This design was run with a modified .lib file in place of the original IHP SG13G2 PDK's. Gate delays, capacitances and power were changed (see the excerpt below), so these are not the results of the original IHP SG13G2. The PDK's .lef, .gds and wire RC files are unchanged.

File: src/rtl/frame_accumulate_if.sv
// Sample and frame-total channels between the adder stage and frame_accumulate.
// The accumulator is the slave; its feeder and downstream sink form the master side.
interface frame_accumulate_if #(
    parameter int OUT_W = 34
) ();
    logic [31:0]      state__C;
    logic             state__C_vld;
    logic             state__C_rdy;
    logic [OUT_W-1:0] state__D;
    logic             state__D_vld;
    logic             state__D_rdy;

    modport slave (
        input  state__C,
        input  state__C_vld,
        output state__C_rdy,
        output state__D,
        output state__D_vld,
        input  state__D_rdy
    );

    modport master (
        output state__C,
        output state__C_vld,
        input  state__C_rdy,
        input  state__D,
        input  state__D_vld,
        output state__D_rdy
    );
endinterface

File: src/rtl/frame_accumulate.sv
// Sums every N accepted 32-bit samples into one registered OUT_W-bit frame total.
// Only the last sample of a frame waits on the output register.
module frame_accumulate #(
    parameter int N     = 4,
    parameter int OUT_W = 34
) (
    input  logic                clk,
    input  logic                rst,
    input  logic                clear,
    frame_accumulate_if.slave   bus
);
    logic [OUT_W-1:0] r_acc;
    logic [7:0]       r_cnt;
    logic [OUT_W-1:0] r_d;
    logic             r_d_vld;

    logic             w_last;
    logic             w_out_free;
    logic             w_take;
    logic [OUT_W-1:0] w_sum;

    assign w_last     = (r_cnt == 8'(N - 1));
    assign w_out_free = ~r_d_vld | bus.state__D_rdy;
    // rst gates ready so nothing is offered as accepted while reset is held
    assign w_take     = rst & bus.state__C_vld & ~clear
                      & (~w_last | w_out_free);
    assign w_sum      = r_acc + OUT_W'(bus.state__C);

    assign bus.state__C_rdy = w_take;
    assign bus.state__D     = r_d;
    assign bus.state__D_vld = r_d_vld;

    always_ff @(posedge clk or negedge rst) begin
        if (!rst) begin
            r_acc   <= '0;
            r_cnt   <= '0;
            r_d     <= '0;
            r_d_vld <= 1'b0;
        end else begin
            if (clear) begin
                r_acc <= '0;
                r_cnt <= '0;
            end else if (w_take) begin
                if (w_last) begin
                    r_acc <= '0;
                    r_cnt <= '0;
                end else begin
                    r_acc <= w_sum;
                    r_cnt <= r_cnt + 8'd1;
                end
            end

            // a new total overrides the drain so back-to-back frames keep valid high
            if (w_take && w_last) begin
                r_d     <= w_sum;
                r_d_vld <= 1'b1;
            end else if (r_d_vld && bus.state__D_rdy) begin
                r_d_vld <= 1'b0;
            end
        end
    end
endmodule

File: src/flat_wrapper.sv
// flat-port wrapper written by rule: the top's interface ports become plain ports
module frame_accumulate_flat 
#(
    parameter int N     = 4,
    parameter int OUT_W = 34
)
  (clk, rst, clear, bus_state__C, bus_state__C_vld, bus_state__C_rdy, bus_state__D, bus_state__D_vld, bus_state__D_rdy);
  frame_accumulate_if #(.OUT_W(OUT_W)) bus_i ();
  input  logic clk;
  input  logic rst;
  input  logic clear;
  input wire logic [$bits(bus_i.state__C)-1:0] bus_state__C;
  input wire logic [$bits(bus_i.state__C_vld)-1:0] bus_state__C_vld;
  output wire logic [$bits(bus_i.state__C_rdy)-1:0] bus_state__C_rdy;
  output wire logic [$bits(bus_i.state__D)-1:0] bus_state__D;
  output wire logic [$bits(bus_i.state__D_vld)-1:0] bus_state__D_vld;
  input wire logic [$bits(bus_i.state__D_rdy)-1:0] bus_state__D_rdy;
  assign bus_i.state__C = bus_state__C;
  assign bus_i.state__C_vld = bus_state__C_vld;
  assign bus_state__C_rdy = bus_i.state__C_rdy;
  assign bus_state__D = bus_i.state__D;
  assign bus_state__D_vld = bus_i.state__D_vld;
  assign bus_i.state__D_rdy = bus_state__D_rdy;
  frame_accumulate #(.N(N), .OUT_W(OUT_W)) u_core (.clk(clk), .rst(rst), .clear(clear), .bus(bus_i));
endmodule
File: config.mk
export PLATFORM = ihp-sg13g2
export DESIGN_NAME = frame_accumulate_flat
export DESIGN_NICKNAME = d
export VERILOG_FILES = /design/src/rtl/frame_accumulate_if.sv /design/src/rtl/frame_accumulate.sv /design/src/flat_wrapper.sv
export SDC_FILE = /design/constraint.sdc
export NUM_CORES = 1
export LEC_CHECK = 0
export ABC_AREA = 1
export BUFFER_PORTS_ARGS = -buffer_cell sg13g2_buf_2
export CAP_MARGIN = 20
export CORE_ASPECT_RATIO = 0.7
export CORE_MARGIN = 22
export CORE_UTILIZATION = 50
export DETAILED_ROUTE_END_ITERATION = 8
export LIB_FILES = /design/modified/sg13g2_stdcell_typ_1p20V_25C.lib
export PLACE_DENSITY = 0.75
export SETUP_SLACK_MARGIN = 0.02
export SYNTH_ARGS = -nofsm -noshare
export SYNTH_HDL_FRONTEND = slang
export SYNTH_SLANG_ARGS = --single-unit
File: constraint.sdc
create_clock -name clk -period 1.95 [get_ports clk]
set_input_delay 0.2925 -clock clk [delete_from_list [all_inputs] [get_ports clk]]
set_output_delay 0.2925 -clock clk [all_outputs]
set_load 0.01 [all_outputs]
File: ihp-sg13g2_excerpts/config.mk
# Excerpt of ihp-sg13g2/config.mk
# The design's config.mk overrides what is set with ?=.
export DONT_USE_CELLS += \
sg13g2_lgcp_1 \
sg13g2_sighold \
sg13g2_slgcp_1 \
sg13g2_dfrbp_2
export IO_PLACER_V ?= Metal2
export IO_PLACER_H ?= Metal3
export CORE_MARGIN ?= 17.5
export PLACE_DENSITY ?= 0.65
export MIN_ROUTING_LAYER    ?= Metal2
export MAX_ROUTING_LAYER    ?= Metal5
File: ihp-sg13g2_excerpts/tech.lef
# Excerpt of ihp-sg13g2/lef/sg13g2_tech.lef
LAYER Metal2
  TYPE ROUTING ;
  DIRECTION VERTICAL ;
  PITCH 0.48 ;
  WIDTH 0.20 ;
END Metal2
LAYER Metal3
  TYPE ROUTING ;
  DIRECTION HORIZONTAL ;
  PITCH 0.42 ;
  WIDTH 0.20 ;
END Metal3
LAYER Metal4
  TYPE ROUTING ;
  DIRECTION VERTICAL ;
  PITCH 0.48 ;
  WIDTH 0.20 ;
END Metal4
LAYER Metal5
  TYPE ROUTING ;
  DIRECTION HORIZONTAL ;
  PITCH 0.42 ;
  WIDTH 0.20 ;
END Metal5
# Excerpt of ihp-sg13g2/lef/sg13g2_stdcell.lef
SITE CoreSite
  CLASS CORE ;
  SIZE 0.48 BY 3.78 ;
END CoreSite
File: ihp-sg13g2_excerpts/setRC.tcl
# Excerpt of ihp-sg13g2/setRC.tcl
# Resistance in kohm and capacitance in pF, per um of wire. Final timing uses extracted values instead.
set_layer_rc -layer Metal2 -resistance 2.53519E-03 -capacitance 1.69121E-04
set_layer_rc -layer Metal3 -resistance 1.54329E-03 -capacitance 1.82832E-04
set_layer_rc -layer Metal4 -resistance 6.31424E-04 -capacitance 1.66454E-04
set_layer_rc -layer Metal5 -resistance 6.84051E-04 -capacitance 8.57431E-05
set_wire_rc -signal -resistance 2.07259E-03 -capacitance 1.73072E-04
set_wire_rc -clock -resistance 2.48603E-03 -capacitance 1.44812E-04
File: ihp-sg13g2_excerpts/modified/cells.lib
/* modified .lib (not the original values) */
/* An excerpt, not the whole library; the values are the modified ones that the flow read. It holds,
   for a selection of cell families, the type with the most instances after synthesis of the first
   run. Some cells of the worst setup path after synthesis of the first run are included. Some of
   that path's arcs have their delay table, with only the index points near the path's slews and
   loads. Further tables are examples, with their first few index points only. Other cells,
   attributes and tables are omitted. */
/* /design/modified/sg13g2_stdcell_typ_1p20V_25C.lib (modified) */
library (sg13g2_stdcell_typ_1p20V_25C) {
  delay_model : table_lookup;
  capacitive_load_unit (1,pf);
  leakage_power_unit : "1pW";
  time_unit : "1ns";
  voltage_unit : "1V";
  input_threshold_pct_fall : 50;
  input_threshold_pct_rise : 50;
  nom_voltage : 1.2;
  output_threshold_pct_fall : 50;
  output_threshold_pct_rise : 50;
  slew_lower_threshold_pct_fall : 20;
  slew_lower_threshold_pct_rise : 20;
  slew_upper_threshold_pct_fall : 80;
  slew_upper_threshold_pct_rise : 80;
  power_lut_template (POWER_7x7ds1) {
    variable_1 : input_transition_time;
    variable_2 : total_output_net_capacitance;
  }
  lu_table_template (TIMING_DELAY_7x7ds1) {
    variable_1 : input_net_transition;
    variable_2 : total_output_net_capacitance;
  }
  power_lut_template (passive_POWER_7x1ds1) {
    variable_1 : input_transition_time;
  }
  cell (sg13g2_a21oi_1) {
    area : 9.072;
    cell_leakage_power : 195.756;
    pin (Y) {
      direction : "output";
      function : "!((A1*A2)+B1)";
      timing () {
        related_pin : "A1";
        timing_sense : negative_unate;
        timing_type : combinational;
        cell_rise (TIMING_DELAY_7x7ds1) {
          index_1 ("0.0186, 0.0966, 0.174");
          index_2 ("0.001, 0.0234, 0.039");
          values ( \
            "0.0511321, 0.194786, 0.292922", \
            "0.0791861, 0.230167, 0.328765", \
            "0.0945429, 0.259913, 0.359765" \
          );
        }
      }
    }
    pin (A1) {
      direction : "input";
      capacitance : 0.0020796;
    }
    pin (A2) {
      direction : "input";
      capacitance : 0.00210415;
    }
    pin (B1) {
      direction : "input";
      capacitance : 0.00198602;
    }
  }
  cell (sg13g2_and2_1) {
    area : 9.072;
    cell_leakage_power : 178.893;
    pin (X) {
      direction : "output";
      function : "(A*B)";
      timing () {
        related_pin : "A";
        timing_sense : positive_unate;
        timing_type : combinational;
        cell_rise (TIMING_DELAY_7x7ds1) {
          index_1 ("0.0186, 0.0966, 0.174");
          index_2 ("0.001, 0.0234, 0.039");
          values ( \
            "0.0861867, 0.175607, 0.232421", \
            "0.128033, 0.218719, 0.275434", \
            "0.155494, 0.247254, 0.304262" \
          );
        }
      }
    }
    pin (A) {
      direction : "input";
      capacitance : 0.00190692;
    }
    pin (B) {
      direction : "input";
      capacitance : 0.00190209;
    }
  }
  cell (sg13g2_buf_1) {
    area : 7.2576;
    cell_leakage_power : 95.9758;
    pin (X) {
      direction : "output";
      function : "A";
      timing () {
        related_pin : "A";
        timing_sense : positive_unate;
        timing_type : combinational;
        cell_rise (TIMING_DELAY_7x7ds1) {
          index_1 ("0.0186, 0.0966, 0.174");
          index_2 ("0.001, 0.0234");
          values ( \
            "0.0492039, 0.114162", \
            "0.0821446, 0.147736", \
            "0.10275, 0.169071" \
          );
        }
      }
    }
    pin (A) {
      direction : "input";
      capacitance : 0.00230866;
    }
  }
  cell (sg13g2_dfrbpq_1) {
    area : 48.9888;
    cell_leakage_power : 730.038;
    pin (Q) {
      direction : "output";
      function : "IQ";
      timing () {
        related_pin : "CLK";
        timing_sense : non_unate;
        timing_type : rising_edge;
        cell_rise (TIMING_DELAY_7x7ds1) {
          index_1 ("0.0186, 0.0966");
          index_2 ("0.001, 0.0234, 0.039");
          values ( \
            "0.165691, 0.234849, 0.280764", \
            "0.205516, 0.275284, 0.321322" \
          );
        }
      }
    }
    pin (CLK) {
      direction : "input";
      capacitance : 0.00268659;
      internal_power () {
        rise_power (passive_POWER_7x1ds1) {
          index_1 ("0.0186, 0.0966");
          values ( \
            "0.0117096, 0.0113001" \
          );
        }
      }
    }
    pin (D) {
      direction : "input";
      capacitance : 0.00137703;
    }
    pin (RESET_B) {
      direction : "input";
      capacitance : 0.00493406;
    }
    ff (IQ,IQN) {
      clear : "RESET_B'";
      clocked_on : "CLK";
      next_state : "D";
    }
  }
  cell (sg13g2_inv_1) {
    area : 5.4432;
    cell_leakage_power : 64.8933;
    pin (Y) {
      direction : "output";
      function : "!(A)";
      timing () {
        related_pin : "A";
        timing_sense : negative_unate;
        timing_type : combinational;
        cell_rise (TIMING_DELAY_7x7ds1) {
          index_1 ("0.0186, 0.0966");
          index_2 ("0.001, 0.0234, 0.039");
          values ( \
            "0.0195365, 0.0806521, 0.12173", \
            "0.0378417, 0.12101, 0.163725" \
          );
        }
      }
    }
    pin (A) {
      direction : "input";
      capacitance : 0.00275275;
    }
  }
  cell (sg13g2_mux2_1) {
    area : 18.144;
    cell_leakage_power : 226.632;
    pin (X) {
      direction : "output";
      function : "(!S*A0)+(S*A1)";
      timing () {
        related_pin : "A0";
        timing_sense : positive_unate;
        timing_type : combinational;
        cell_rise (TIMING_DELAY_7x7ds1) {
          index_1 ("0.0186, 0.0966, 0.174");
          index_2 ("0.001, 0.0234, 0.039");
          values ( \
            "0.112756, 0.213546, 0.276899", \
            "0.163441, 0.264706, 0.328197", \
            "0.197932, 0.300472, 0.364167" \
          );
        }
      }
    }
    pin (A0) {
      direction : "input";
      capacitance : 0.00230786;
    }
    pin (A1) {
      direction : "input";
      capacitance : 0.00239423;
    }
    pin (S) {
      direction : "input";
      capacitance : 0.00419176;
    }
  }
  cell (sg13g2_nand2_1) {
    area : 7.2576;
    cell_leakage_power : 109.682;
    pin (Y) {
      direction : "output";
      function : "!(A*B)";
      internal_power () {
        related_pin : "B";
        rise_power (POWER_7x7ds1) {
          index_1 ("0.0186, 0.0966, 0.174");
          index_2 ("0.001, 0.0234, 0.039");
          values ( \
            "0.00203324, 0.00218702, 0.0021613", \
            "0.00187423, 0.00204513, 0.00205055", \
            "0.00199549, 0.00198085, 0.00201953" \
          );
        }
      }
    }
    pin (A) {
      direction : "input";
      capacitance : 0.00230874;
    }
    pin (B) {
      direction : "input";
      capacitance : 0.0023825;
    }
  }
  cell (sg13g2_nand2_2) {
    area : 10.8864;
    pin (Y) {
      direction : "output";
      function : "!(A*B)";
      timing () {
        related_pin : "A";
        timing_sense : negative_unate;
        timing_type : combinational;
        cell_rise (TIMING_DELAY_7x7ds1) {
          index_1 ("0.0186, 0.0966");
          index_2 ("0.001, 0.0468, 0.078");
          values ( \
            "0.023716, 0.100564, 0.150877", \
            "0.0452074, 0.150048, 0.202107" \
          );
        }
        cell_fall (TIMING_DELAY_7x7ds1) {
          index_1 ("0.0186, 0.0966");
          index_2 ("0.001, 0.0468");
          values ( \
            "0.0322004, 0.149045", \
            "0.0564505, 0.197067" \
          );
        }
      }
    }
    pin (A) {
      direction : "input";
      capacitance : 0.0044733;
    }
    pin (B) {
      direction : "input";
      capacitance : 0.0045705;
    }
  }
  cell (sg13g2_nor2_1) {
    area : 7.2576;
    cell_leakage_power : 109.459;
    pin (Y) {
      direction : "output";
      function : "!(A+B)";
      internal_power () {
        related_pin : "B";
        rise_power (POWER_7x7ds1) {
          index_1 ("0.0186, 0.0966");
          index_2 ("0.001, 0.0234, 0.039");
          values ( \
            "0.00173909, 0.00206437, 0.00206633", \
            "0.00167415, 0.00186717, 0.00189482" \
          );
        }
      }
    }
    pin (A) {
      direction : "input";
      capacitance : 0.00282783;
    }
    pin (B) {
      direction : "input";
      capacitance : 0.00271473;
    }
  }
  cell (sg13g2_nor2_2) {
    area : 10.8864;
    pin (Y) {
      direction : "output";
      function : "!(A+B)";
      timing () {
        related_pin : "B";
        timing_sense : negative_unate;
        timing_type : combinational;
        cell_fall (TIMING_DELAY_7x7ds1) {
          index_1 ("0.0186, 0.0966");
          index_2 ("0.001, 0.0234");
          values ( \
            "0.0183741, 0.0442777", \
            "0.035929, 0.0809563" \
          );
        }
      }
    }
    pin (A) {
      direction : "input";
      capacitance : 0.00539709;
    }
    pin (B) {
      direction : "input";
      capacitance : 0.00521202;
    }
  }
  cell (sg13g2_nor2b_2) {
    area : 12.7008;
    pin (Y) {
      direction : "output";
      function : "!(A+!B_N)";
      timing () {
        related_pin : "A";
        timing_sense : negative_unate;
        timing_type : combinational;
        cell_rise (TIMING_DELAY_7x7ds1) {
          index_1 ("0.0186, 0.0966");
          index_2 ("0.001, 0.0468, 0.078");
          values ( \
            "0.0285714, 0.155234, 0.239096", \
            "0.0477139, 0.188086, 0.272078" \
          );
        }
        cell_fall (TIMING_DELAY_7x7ds1) {
          index_1 ("0.0186, 0.0966, 0.174");
          index_2 ("0.001, 0.0468, 0.078");
          values ( \
            "0.0186485, 0.0708771, 0.104431", \
            "0.0365448, 0.113843, 0.150126", \
            "0.0459618, 0.146154, 0.188556" \
          );
        }
      }
    }
    pin (A) {
      direction : "input";
      capacitance : 0.00527463;
    }
    pin (B_N) {
      direction : "input";
      capacitance : 0.00249284;
    }
  }
  cell (sg13g2_nor3_2) {
    area : 16.3296;
    pin (Y) {
      direction : "output";
      function : "!(A+B+C)";
      timing () {
        related_pin : "C";
        timing_sense : negative_unate;
        timing_type : combinational;
        cell_fall (TIMING_DELAY_7x7ds1) {
          index_1 ("0.0186, 0.0966");
          index_2 ("0.001, 0.0468");
          values ( \
            "0.0203817, 0.0697861", \
            "0.0403532, 0.112959" \
          );
        }
      }
    }
    pin (A) {
      direction : "input";
      capacitance : 0.00535651;
    }
    pin (B) {
      direction : "input";
      capacitance : 0.00534917;
    }
    pin (C) {
      direction : "input";
      capacitance : 0.00518182;
    }
  }
  cell (sg13g2_o21ai_1) {
    area : 9.072;
    cell_leakage_power : 111.443;
    pin (Y) {
      direction : "output";
      function : "!((A1+A2)*B1)";
      timing () {
        related_pin : "A1";
        timing_sense : negative_unate;
        timing_type : combinational;
        cell_rise (TIMING_DELAY_7x7ds1) {
          index_1 ("0.0186, 0.0966, 0.174");
          index_2 ("0.001, 0.0234, 0.039");
          values ( \
            "0.0909044, 0.304133, 0.450138", \
            "0.129674, 0.348204, 0.494594", \
            "0.154882, 0.38592, 0.532847" \
          );
        }
      }
    }
    pin (A1) {
      direction : "input";
      capacitance : 0.00323669;
    }
    pin (A2) {
      direction : "input";
      capacitance : 0.00320698;
    }
    pin (B1) {
      direction : "input";
      capacitance : 0.00308124;
    }
  }
  cell (sg13g2_xnor2_1) {
    area : 14.5152;
    cell_leakage_power : 204.505;
    pin (Y) {
      direction : "output";
      function : "!(A^B)";
      timing () {
        related_pin : "A";
        timing_sense : non_unate;
        timing_type : combinational;
        cell_rise (TIMING_DELAY_7x7ds1) {
          index_1 ("0.0186, 0.0966");
          index_2 ("0.001, 0.0234");
          values ( \
            "0.042429, 0.145404", \
            "0.0639115, 0.170495" \
          );
        }
      }
    }
    pin (A) {
      direction : "input";
      capacitance : 0.004385;
    }
    pin (B) {
      direction : "input";
      capacitance : 0.00396888;
    }
  }
}
The following results are with the modified .lib, not the original.
# ---- Cells and area after synthesis of the first run, for the excerpt's cell types
# lib_cell count total_area_um2
set synth_cell_usage {}
lappend synth_cell_usage {nor2_1 124 899.9}
lappend synth_cell_usage {inv_1 90 489.9}
lappend synth_cell_usage {dfrbpq_1 77 3772.1}
lappend synth_cell_usage {nand2_1 77 558.8}
lappend synth_cell_usage {a21oi_1 56 508.0}
lappend synth_cell_usage {o21ai_1 35 317.5}
lappend synth_cell_usage {nor2b_2 34 431.8}
lappend synth_cell_usage {xnor2_1 33 479.0}
lappend synth_cell_usage {buf_1 14 101.6}
lappend synth_cell_usage {nor2_2 13 141.5}
lappend synth_cell_usage {and2_1 5 45.4}
lappend synth_cell_usage {nor3_2 4 65.3}
lappend synth_cell_usage {mux2_1 3 54.4}
lappend synth_cell_usage {nand2_2 3 32.7}
lappend synth_cell_usage {{types not in the excerpt (11)} 39 410.1}
lappend synth_cell_usage {{all cells} 607 8308.1}

# ---- Slew, load and delay along the worst setup path after synthesis of the first run
# No wires, ideal clock.
dict set report synth_launch {
  kind {input -> register}
  input_arrival_ns 0.2925
}
# lib_cell arc edge_in_out input_transition_ns fanout load_cap_pF arc_delay_ns out_arrival_ns
set synth_path_arcs {}
lappend synth_path_arcs {xnor2_1 A->Y fall->rise 0.0000 2 0.0094 0.0757 0.3682}
lappend synth_path_arcs {nor2_2 B->Y rise->fall 0.0861 1 0.0051 0.0414 0.4096}
lappend synth_path_arcs {nor2b_2 A->Y fall->rise 0.0263 2 0.0094 0.0540 0.4635}
lappend synth_path_arcs {nor2b_2 A->Y rise->fall 0.0536 1 0.0051 0.0324 0.4959}
lappend synth_path_arcs {nor2b_2 A->Y fall->rise 0.0248 2 0.0094 0.0536 0.5495}
lappend synth_path_arcs {nor2b_2 A->Y rise->fall 0.0535 2 0.0078 0.0360 0.5855}
lappend synth_path_arcs {nor2b_2 A->Y fall->rise 0.0279 2 0.0081 0.0508 0.6363}
lappend synth_path_arcs {nor3_2 C->Y rise->fall 0.0491 1 0.0051 0.0335 0.6698}
lappend synth_path_arcs {nor2b_2 A->Y fall->rise 0.0334 2 0.0094 0.0559 0.7257}
lappend synth_path_arcs {nor2b_2 A->Y rise->fall 0.0547 2 0.0102 0.0398 0.7655}
lappend synth_path_arcs {nor2b_2 A->Y fall->rise 0.0313 2 0.0081 0.0517 0.8172}
lappend synth_path_arcs {nor3_2 C->Y rise->fall 0.0496 1 0.0051 0.0336 0.8508}
lappend synth_path_arcs {{[10 not listed]} n/a n/a n/a n/a n/a n/a n/a}
lappend synth_path_arcs {nor2b_2 A->Y fall->rise 0.0242 2 0.0094 0.0534 1.3371}
lappend synth_path_arcs {nor2b_2 A->Y rise->fall 0.0538 1 0.0051 0.0324 1.3695}
lappend synth_path_arcs {nor2b_2 A->Y fall->rise 0.0242 2 0.0094 0.0534 1.4229}
lappend synth_path_arcs {nor2b_2 A->Y rise->fall 0.0538 1 0.0051 0.0324 1.4553}
lappend synth_path_arcs {nor2b_2 A->Y fall->rise 0.0242 3 0.0121 0.0609 1.5163}
lappend synth_path_arcs {nor2b_2 A->Y rise->fall 0.0638 2 0.0072 0.0381 1.5544}
lappend synth_path_arcs {nor2b_2 A->Y fall->rise 0.0273 2 0.0094 0.0542 1.6086}
lappend synth_path_arcs {nor2b_2 A->Y rise->fall 0.0537 1 0.0051 0.0324 1.6410}
lappend synth_path_arcs {nor2b_2 A->Y fall->rise 0.0242 1 0.0040 0.0383 1.6793}
lappend synth_path_arcs {xnor2_1 B->Y rise->rise 0.0338 2 0.0073 0.0728 1.7521}
lappend synth_path_arcs {nand2_2 A->Y rise->fall 0.0738 1 0.0044 0.0593 1.8114}
lappend synth_path_arcs {nand2_2 A->Y fall->rise 0.0419 1 0.0014 0.0308 1.8422}
dict set report synth_capture {
  arrival_time_ns 1.8422
  t_required_ns 1.8244
  path_slack_ns -0.0179
}

The following results are with the modified .lib, not the original.
==> impl_metrics.json, run 1 <==
{
  "place.gp.congestion": 0.5022,
  "cpMaxStageDelayCell": "dfrbpq_2",
  "synth_cell_types": 25,
  "cts_tree": "done",
  "crit_type": "flop to flop",
  "initial_core_util": 0.5110,
  "drt_iter0_drc": 270,
  "core_mm2": 0.01626,
  "diodes": 0,
  "antenna_left": 0,
  "finClkSkew_ns": 0.007866,
  "r2r_start": "u_core.r_acc[1]",
  "antenna_found_initial": 0,
  "final_cell_count_no_fill": 795,
  "crit_arrival_ns": 2.30,
  "cts-htree-levels": 4,
  "cts_buffers": 17,
  "grt_util_all_layers": 0.08191,
  "firstDrtPassIters": 4,
  "die_width_um": 198.1,
  "p_per_area_mw_per_mm2": 468.0,
  "drv_slew": 0,
  "clkSlewWorstSetupHoldPaths_ns": 0.03,
  "critPathMaxStageDelay_ns": 0.20,
  "final_nets": 831,
  "max_slew_margin": 0.8881,
  "setup_violations": 24,
  "wl_metal2_um": 9546,
  "area_growth_pct": 28.72,
  "cts_max_path_buffers": 2,
  "place_inst": 725,
  "ys_top_cells_by_count": "nor2_1 (124), inv_1 (90), dfrbpq_1 (77), nand2_1 (77), a21oi_1 (56)",
  "fmax_ghz": 0.4674,
  "final_hold_viol_count": 0,
  "grt.overflow.total": 0,
  "drv_fanout": 1,
  "grt_pass1_vias": 4499,
  "worstPathMaxFanout": 3,
  "period_needed_ns": 2.139,
  "start_kind": "flop",
  "yosys.area.top_type_share": 0.4540,
  "finalCritPeriodShare": 1.097,
  "hold_class": "primary input to asynchronous set/reset pin",
  "dieArea_mm2": 0.03008,
  "drive_gt1_frac": 0.2314,
  "r2r_setup_slack_ns": -0.19,
  "worst_ir_drop_vdd_mv": 13.73,
  "numPortBuffers": 72,
  "yosysMostFrequentCell": "nor2_1",
  "syn_area_mm2": 0.008308,
  "worst_ep_required_time_ns": 2.11,
  "finalWorstSetupSlack_ns": -0.1894,
  "synthFlopType": "dfrbpq_1",
  "grt_max_degree": 17,
  "metal3WireLength_um": 7708,
  "yosysSeqAreaShare": 0.4540,
  "synth_seq_cells": 77,
  "cap_violations": 0,
  "metal4WireLength_um": 1086,
  "tap_cells": 0,
  "synthesis.nets": 644,
  "clkSinkCount": 77,
  "hold_buffers": 0,
  "tightest_slew_ns": 0.2806,
  "die_height_um": 151.9,
  "clk-insertion-delay-late_ns": 0.29,
  "wl_um": 18340,
  "rows": 28,
  "syn-instance-count": 607,
  "rr_worst_depth": 33,
  "finalPower_mw": 5.005,
  "avgSynthCellArea_um2": 13.69,
  "critPathCaptureType": "flop",
  "cp_common_cell": "nor2b_2",
  "vias": 4451,
  "grt_setup_unrepaired": "yes",
  "failed_checks": "max-fanout violations, negative setup slack",
  "ys_top_cells_by_area": "dfrbpq_1 (45%), nor2_1 (11%), nand2_1 (6.7%), a21oi_1 (6.1%), inv_1 (5.9%)",
  "root_buffer": "buf_8",
  "viasPerCell": 5.599,
  "outcome": "finished, violations left",
  "hpwl_um": 13380,
  "drc_errors": 0,
  "yosys_warnings": 1,
  "pin_count": 73,
  "synth_top_cell_by_area": "dfrbpq_1",
  "nFillCells": 790,
  "power.leakage_nw": 562.0,
  "grt_pass1_wl_um": 28420,
  "r2r_end": "u_core.bus.state__D[26]",
  "wl_per_cell_um": 23.07
}
worst max path at each step:
stage                          from                       to  slack [ns]  cells past startpoint
finish              u_core.r_acc[1]  u_core.bus.state__D[26]       -0.19                     33
global route        u_core.r_acc[1]         u_core.r_acc[26]       -0.33                     32
CTS                 u_core.r_acc[1]  u_core.bus.state__D[30]       -0.15                     34
detailed placement  bus_state__C[1]  u_core.bus.state__D[30]       -0.29                     35
global placement    bus_state__C[1]         u_core.r_acc[30]       -0.18                     35
floorplan           bus_state__C[1]         u_core.r_acc[30]       -0.02                     34
critical path: cells and delay by family, from the launching register on:
| family | cells | cell delay [ns] |
|---|---|---|
| simple gates | 28 | 1.47 |
| buf+inv | 2 | 0.12 |
| flops | 1 | 0.20 |
| xor+xnor | 2 | 0.19 |
| compound gates | 1 | 0.06 |
final cells by class:
type | count | area (µm²) | share of cell area
multi-input combinational | 425 | 4004 | 0.3744
timing repair buffer | 183 | 1649 | 0.1542
clock inverter | 3 | 16.33 | 0.001527
sequential | 77 | 3776 | 0.3531
inverter | 90 | 499.0 | 0.04666
clock buffer | 17 | 749.3 | 0.07007
registers in the layout, indices dropped and copies added (netlist names):
| register | cells |
|---|---|
| u_core.bus.state__D | 34 |
| u_core.r_acc | 34 |
| u_core.bus.state__D_vld | 1 |
| u_core.r_cnt | 8 |
metal layers:
layer,track usage,vias up,share of wire
Metal1,-,2302,-
Metal2,0.2077,1979,0.52
Metal3,0.1244,170,0.42
Metal4,0.005265,0,0.059
Metal5,0,-,0
cell usage in the layout, fill, tap and decap left out:
| cell | netlist | layout |
|---|---|---|
| nand2_1 | 77 | 77 |
| nand4_1 | 3 | 3 |
| nor3_1 | 4 | 4 |
| a221oi_1 | 2 | 2 |
| a21oi_2 | 0 | 10 |
| nor4_2 | 0 | 1 |
| a21o_1 | 1 | 1 |
| xnor2_1 | 33 | 33 |
| nor2b_2 | 34 | 34 |
| inv_2 | 0 | 5 |
| nand2b_1 | 2 | 2 |
| buf_16 | 0 | 16 |
| nand3_1 | 3 | 3 |
| nand2_2 | 3 | 3 |
| nor4_1 | 3 | 2 |
| o21ai_1 | 35 | 35 |
| buf_2 | 1 | 83 |
| buf_8 | 0 | 11 |
| and3_1 | 1 | 1 |
| nor2_1 | 124 | 123 |
| and2_1 | 5 | 5 |
| nor3_2 | 4 | 4 |
| mux2_1 | 3 | 3 |
| buf_4 | 0 | 1 |
| inv_1 | 90 | 88 |
| dfrbpq_2 | 0 | 2 |
| dfrbpq_1 | 77 | 75 |
| buf_1 | 14 | 89 |
| xor2_1 | 5 | 5 |
| nor2b_1 | 14 | 14 |
| nor2_2 | 13 | 14 |
| a21oi_1 | 56 | 46 |
kinds of logic (layout without fill, tap and decap cells):
family,count (synthesis),after routing,synth area share
simple gates,290,290,0.2964
mux,3,3,0.006552
compound gates,94,94,0.1044
flops,77,77,0.4540
xor+xnor,38,38,0.06639
buf+inv,105,293,0.07229
power by group:
| part | total [mW] | switching, mW | internal, mW |
|---|---|---|---|
| Sequential | 2.57 | 0.0624 | 2.50 |
| Combinational | 0.711 | 0.375 | 0.336 |
| Clock | 1.73 | 0.522 | 1.21 |
timing repair:
item / in CTS / in global routing
endpoints found under the hold margin: 0 / 0
setup endpoints to repair: 24 / 44
gates resized for setup: 10 / 31
setup buffers: 55 / 17
pin swaps: 4 / 6
stage by stage:
stage	hold slack [ns]	cell area [µm²]	TNS, ns	setup WS (ns)	util
floorplan	0.2864	8308	-0.02534	-0.01786	-
global placement	0.2930	9302	-2.689	-0.1772	0.5722
detailed placement	0.2968	9302	-5.302	-0.2899	0.5722
CTS	0.1929	10510	-2.222	-0.1509	0.6467
global route	0.1952	10690	-6.581	-0.3324	0.6578
finish	0.2097	10690	-2.787	-0.1894	0.6578
Power figures use the tool's default switching activity.
==> run 2, diff against run 1 <==
--- a/config.mk
+++ b/config.mk
@@ -5,7 +5,7 @@
 export SDC_FILE = /design/constraint.sdc
 export NUM_CORES = 1
 export LEC_CHECK = 0
-export ABC_AREA = 1
+export ABC_AREA = 0
 export BUFFER_PORTS_ARGS = -buffer_cell sg13g2_buf_2
 export CAP_MARGIN = 20
 export CORE_ASPECT_RATIO = 0.7
@@ -13,7 +13,7 @@
 export CORE_UTILIZATION = 50
 export DETAILED_ROUTE_END_ITERATION = 8
 export LIB_FILES = /design/modified/sg13g2_stdcell_typ_1p20V_25C.lib
-export PLACE_DENSITY = 0.75
+export PLACE_DENSITY = 0.74
 export SETUP_SLACK_MARGIN = 0.02
 export SYNTH_ARGS = -nofsm -noshare
 export SYNTH_HDL_FRONTEND = slang
The following results are with the modified .lib, not the original.
==> impl_metrics.json, run 2 <==
{
  "finalCritPeriodShare": 1.121,
  "failed_checks": "max-fanout violations, negative setup slack",
  "cts_max_path_buffers": 2,
  "crit_arrival_ns": 2.33,
  "drive_gt1_frac": 0.1600,
  "synth_top_cell_by_area": "dfrbpq_1",
  "r2r_end": "u_core.r_acc[27]",
  "synthMuxAreaShare": 0.007646,
  "swShare": 0.1902,
  "critical_path_depth": 13,
  "clkSlewWorstSetupHoldPaths_ns": 0.03,
  "max_slew_margin": 0.8764,
  "syn-instance-count": 651,
  "min_to": "u_core.bus.state__D_vld",
  "yosys.area_share.simple": 0.2213,
  "period_needed_ns": 2.185,
  "final_cell_count_no_fill": 875,
  "outcome": "finished, violations left",
  "antenna_found_initial": 0,
  "worst_ep_required_time_ns": 2.09,
  "crit_type": "flop to flop",
  "grt_pass1_wl_um": 33220,
  "place_inst": 826,
  "pre_cts_ws_ns": -0.3804,
  "final_common_cell": "buf_1",
  "fmax_ghz": 0.4576,
  "pin_count": 73,
  "r2r_start": "u_core.r_acc[6]",
  "initial_core_util": 0.5099,
  "tap_cells": 0,
  "drv_fanout": 1,
  "grt_pass1_vias": 5337,
  "drt_iter0_drc": 311,
  "drc_errors": 0,
  "grt.overflow.total": 0,
  "dieArea_mm2": 0.03324,
  "vias": 5332,
  "clkSinkCount": 77,
  "pwr-share-comb": 0.126,
  "wl_per_cell_um": 24.16,
  "cts-htree-levels": 4,
  "critPathMaxStageDelay_ns": 0.26,
  "place.gp.congestion": 0.5043,
  "hold_class": "primary input to flop",
  "wl_um": 21140,
  "final_hold_viol_count": 0,
  "drv_slew": 0,
  "min_delay_path_depth": 3,
  "finalPower_mw": 4.728,
  "seq_power_share": 0.506,
  "yosys.area.top_type_share": 0.3974,
  "synth_comb_area_leader": "simple AND/OR/NAND/NOR gates",
  "core_mm2": 0.01862,
  "final_cell_mix": "buf_1 (154), o21ai_1 (93), buf_2 (87), nand2_1 (81), dfrbpq_1 (71)",
  "synth_compound_area_frac": 0.1899,
  "crit_chain": "or2_1 > nand4_1 > or4_1 > nand4_1 > a22oi_1 > o21ai_1 > nor2_2 > o21ai_1 > o21ai_1 > buf_2 > a21oi_2 > a21o_1 > nand4_1",
  "cap_violations": 0,
  "hp-start": "bus_state__D_rdy",
  "whs_ns": 0.2536,
  "rr_worst_depth": 13,
  "worstPathMaxFanout": 5,
  "start_kind": "flop",
  "hpwl_um": 16390,
  "synth_cell_types": 33,
  "antenna_left": 0,
  "switchingPower_mw": 0.8991,
  "ys_top_cells_by_count": "o21ai_1 (93), nand2_1 (82), dfrbpq_1 (77), xnor2_1 (55), nor2_1 (41)",
  "synth_seq_cells": 77,
  "grt_max_degree": 17,
  "intPower_mw": 3.829,
  "root_buffer": "buf_8",
  "synth-xor-area-share": 0.1239,
  "synthFlopType": "dfrbpq_1",
  "diodes": 0,
  "area_growth_pct": 26.28,
  "cts_tree": "done",
  "worst_ir_drop_vdd_mv": 16.00,
  "syn_area_mm2": 0.009493,
  "viasPerCell": 6.094,
  "firstDrtPassIters": 4,
  "yosysSeqAreaShare": 0.3974,
  "synthesis.nets": 688,
  "fin_area_mm2": 0.01199,
  "hold_buffers": 0,
  "grt_setup_unrepaired": "yes",
  "critPathCaptureType": "flop",
  "die_width_um": 208.7,
  "numPortBuffers": 72,
  "cpMaxStageDelayCell": "or4_1",
  "seqCellArea_mm2": 0.003783,
  "tightest_slew_ns": 0.3099,
  "ys_top_cells_by_area": "dfrbpq_1 (40%), o21ai_1 (8.9%), xnor2_1 (8.4%), nand2_1 (6.3%), xor2_1 (4.0%)",
  "finalWorstSetupSlack_ns": -0.2352,
  "multi_input_area_mm2": 0.005262,
  "placed_area_mm2": 0.01087,
  "final_nets": 911,
  "clk-insertion-delay-late_ns": 0.29,
  "yosysMostFrequentCell": "o21ai_1",
  "p_per_area_mw_per_mm2": 394.4,
  "fin_setup_tns_ns": -4.237,
  "rows": 30,
  "timing.critical_path.buf_inv": 1,
  "r2r_setup_slack_ns": -0.24,
  "grt_util_all_layers": 0.08501,
  "cp_top_family": "compound AO/OA/AOI/OAI gates",
  "die_height_um": 159.3,
  "cts_buffers": 17,
  "nFillCells": 954,
  "clock_power_share": 0.368,
  "fin_util": 0.6440,
  "finClkSkew_ns": 0.002710,
  "avgSynthCellArea_um2": 14.58,
  "power.leakage_nw": 640.5,
  "yosys_warnings": 1,
  "setup_violations": 30
}
-- run 2: power by group through the flow --
stage / sequential (mW) / clock (mW) / combinational, mW
detailed placement: 2.41 / 0 / 0.546
floorplan: 2.40 / 0 / 0.343
global placement: 2.41 / 0 / 0.522
global route: 2.40 / 1.83 / 0.654
finish: 2.39 / 1.74 / 0.593
CTS: 2.39 / 1.76 / 0.566
-- run 2: routing by layer --
layer | up-vias | wire, µm | track usage
Metal3 | 142 | 9163 | 0.1344
Metal1 | 2743 | - | -
Metal2 | 2447 | 11170 | 0.2122
Metal5 | - | 0 | 0
Metal4 | 0 | 806 | 0.001050
-- run 2: worst max-delay path by stage --
| stage | from | endpoint | slack [ns] |
|---|---|---|---|
| floorplan | bus_state__C[7] | u_core.r_acc[27] | -0.17 |
| global placement | bus_state__C[4] | u_core.bus.state__D[22] | -0.31 |
| detailed placement | bus_state__C[4] | u_core.bus.state__D[22] | -0.38 |
| CTS | u_core.r_acc[1] | u_core.r_acc[33] | -0.21 |
| global route | u_core.r_acc[0] | u_core.r_acc[29] | -0.42 |
| finish | u_core.r_acc[6] | u_core.r_acc[27] | -0.24 |
-- run 2: logic make-up after synthesis --
logic type             after synthesis
AND/OR/NAND/NOR                    243
AO/OA/AOI/OAI                      178
XOR/XNOR                            81
flip-flops                          77
buffers and inverters               68
multiplexers                         4
-- run 2: worst min-delay path: stages --
cell	delay, ns
buf_2	0.06
nand2b_1	0.09
nand2_1	0.07
-- run 2: timing repair --
action / CTS / global route
endpoints found under the setup margin: 26 / 48
pin swaps: 37 / 45
cloned: 0 / 0
setup buffers: 15 / 21
resized for setup: 14 / 20
-- run 2: final cells by class --
cell class / instances / share of cell area
sequential: 77 / 0.3156
inverter: 24 / 0.01105
multi-input combinational: 506 / 0.4389
clock inverter: 3 / 0.001362
timing repair buffer: 248 / 0.1706
clock buffer: 17 / 0.06251
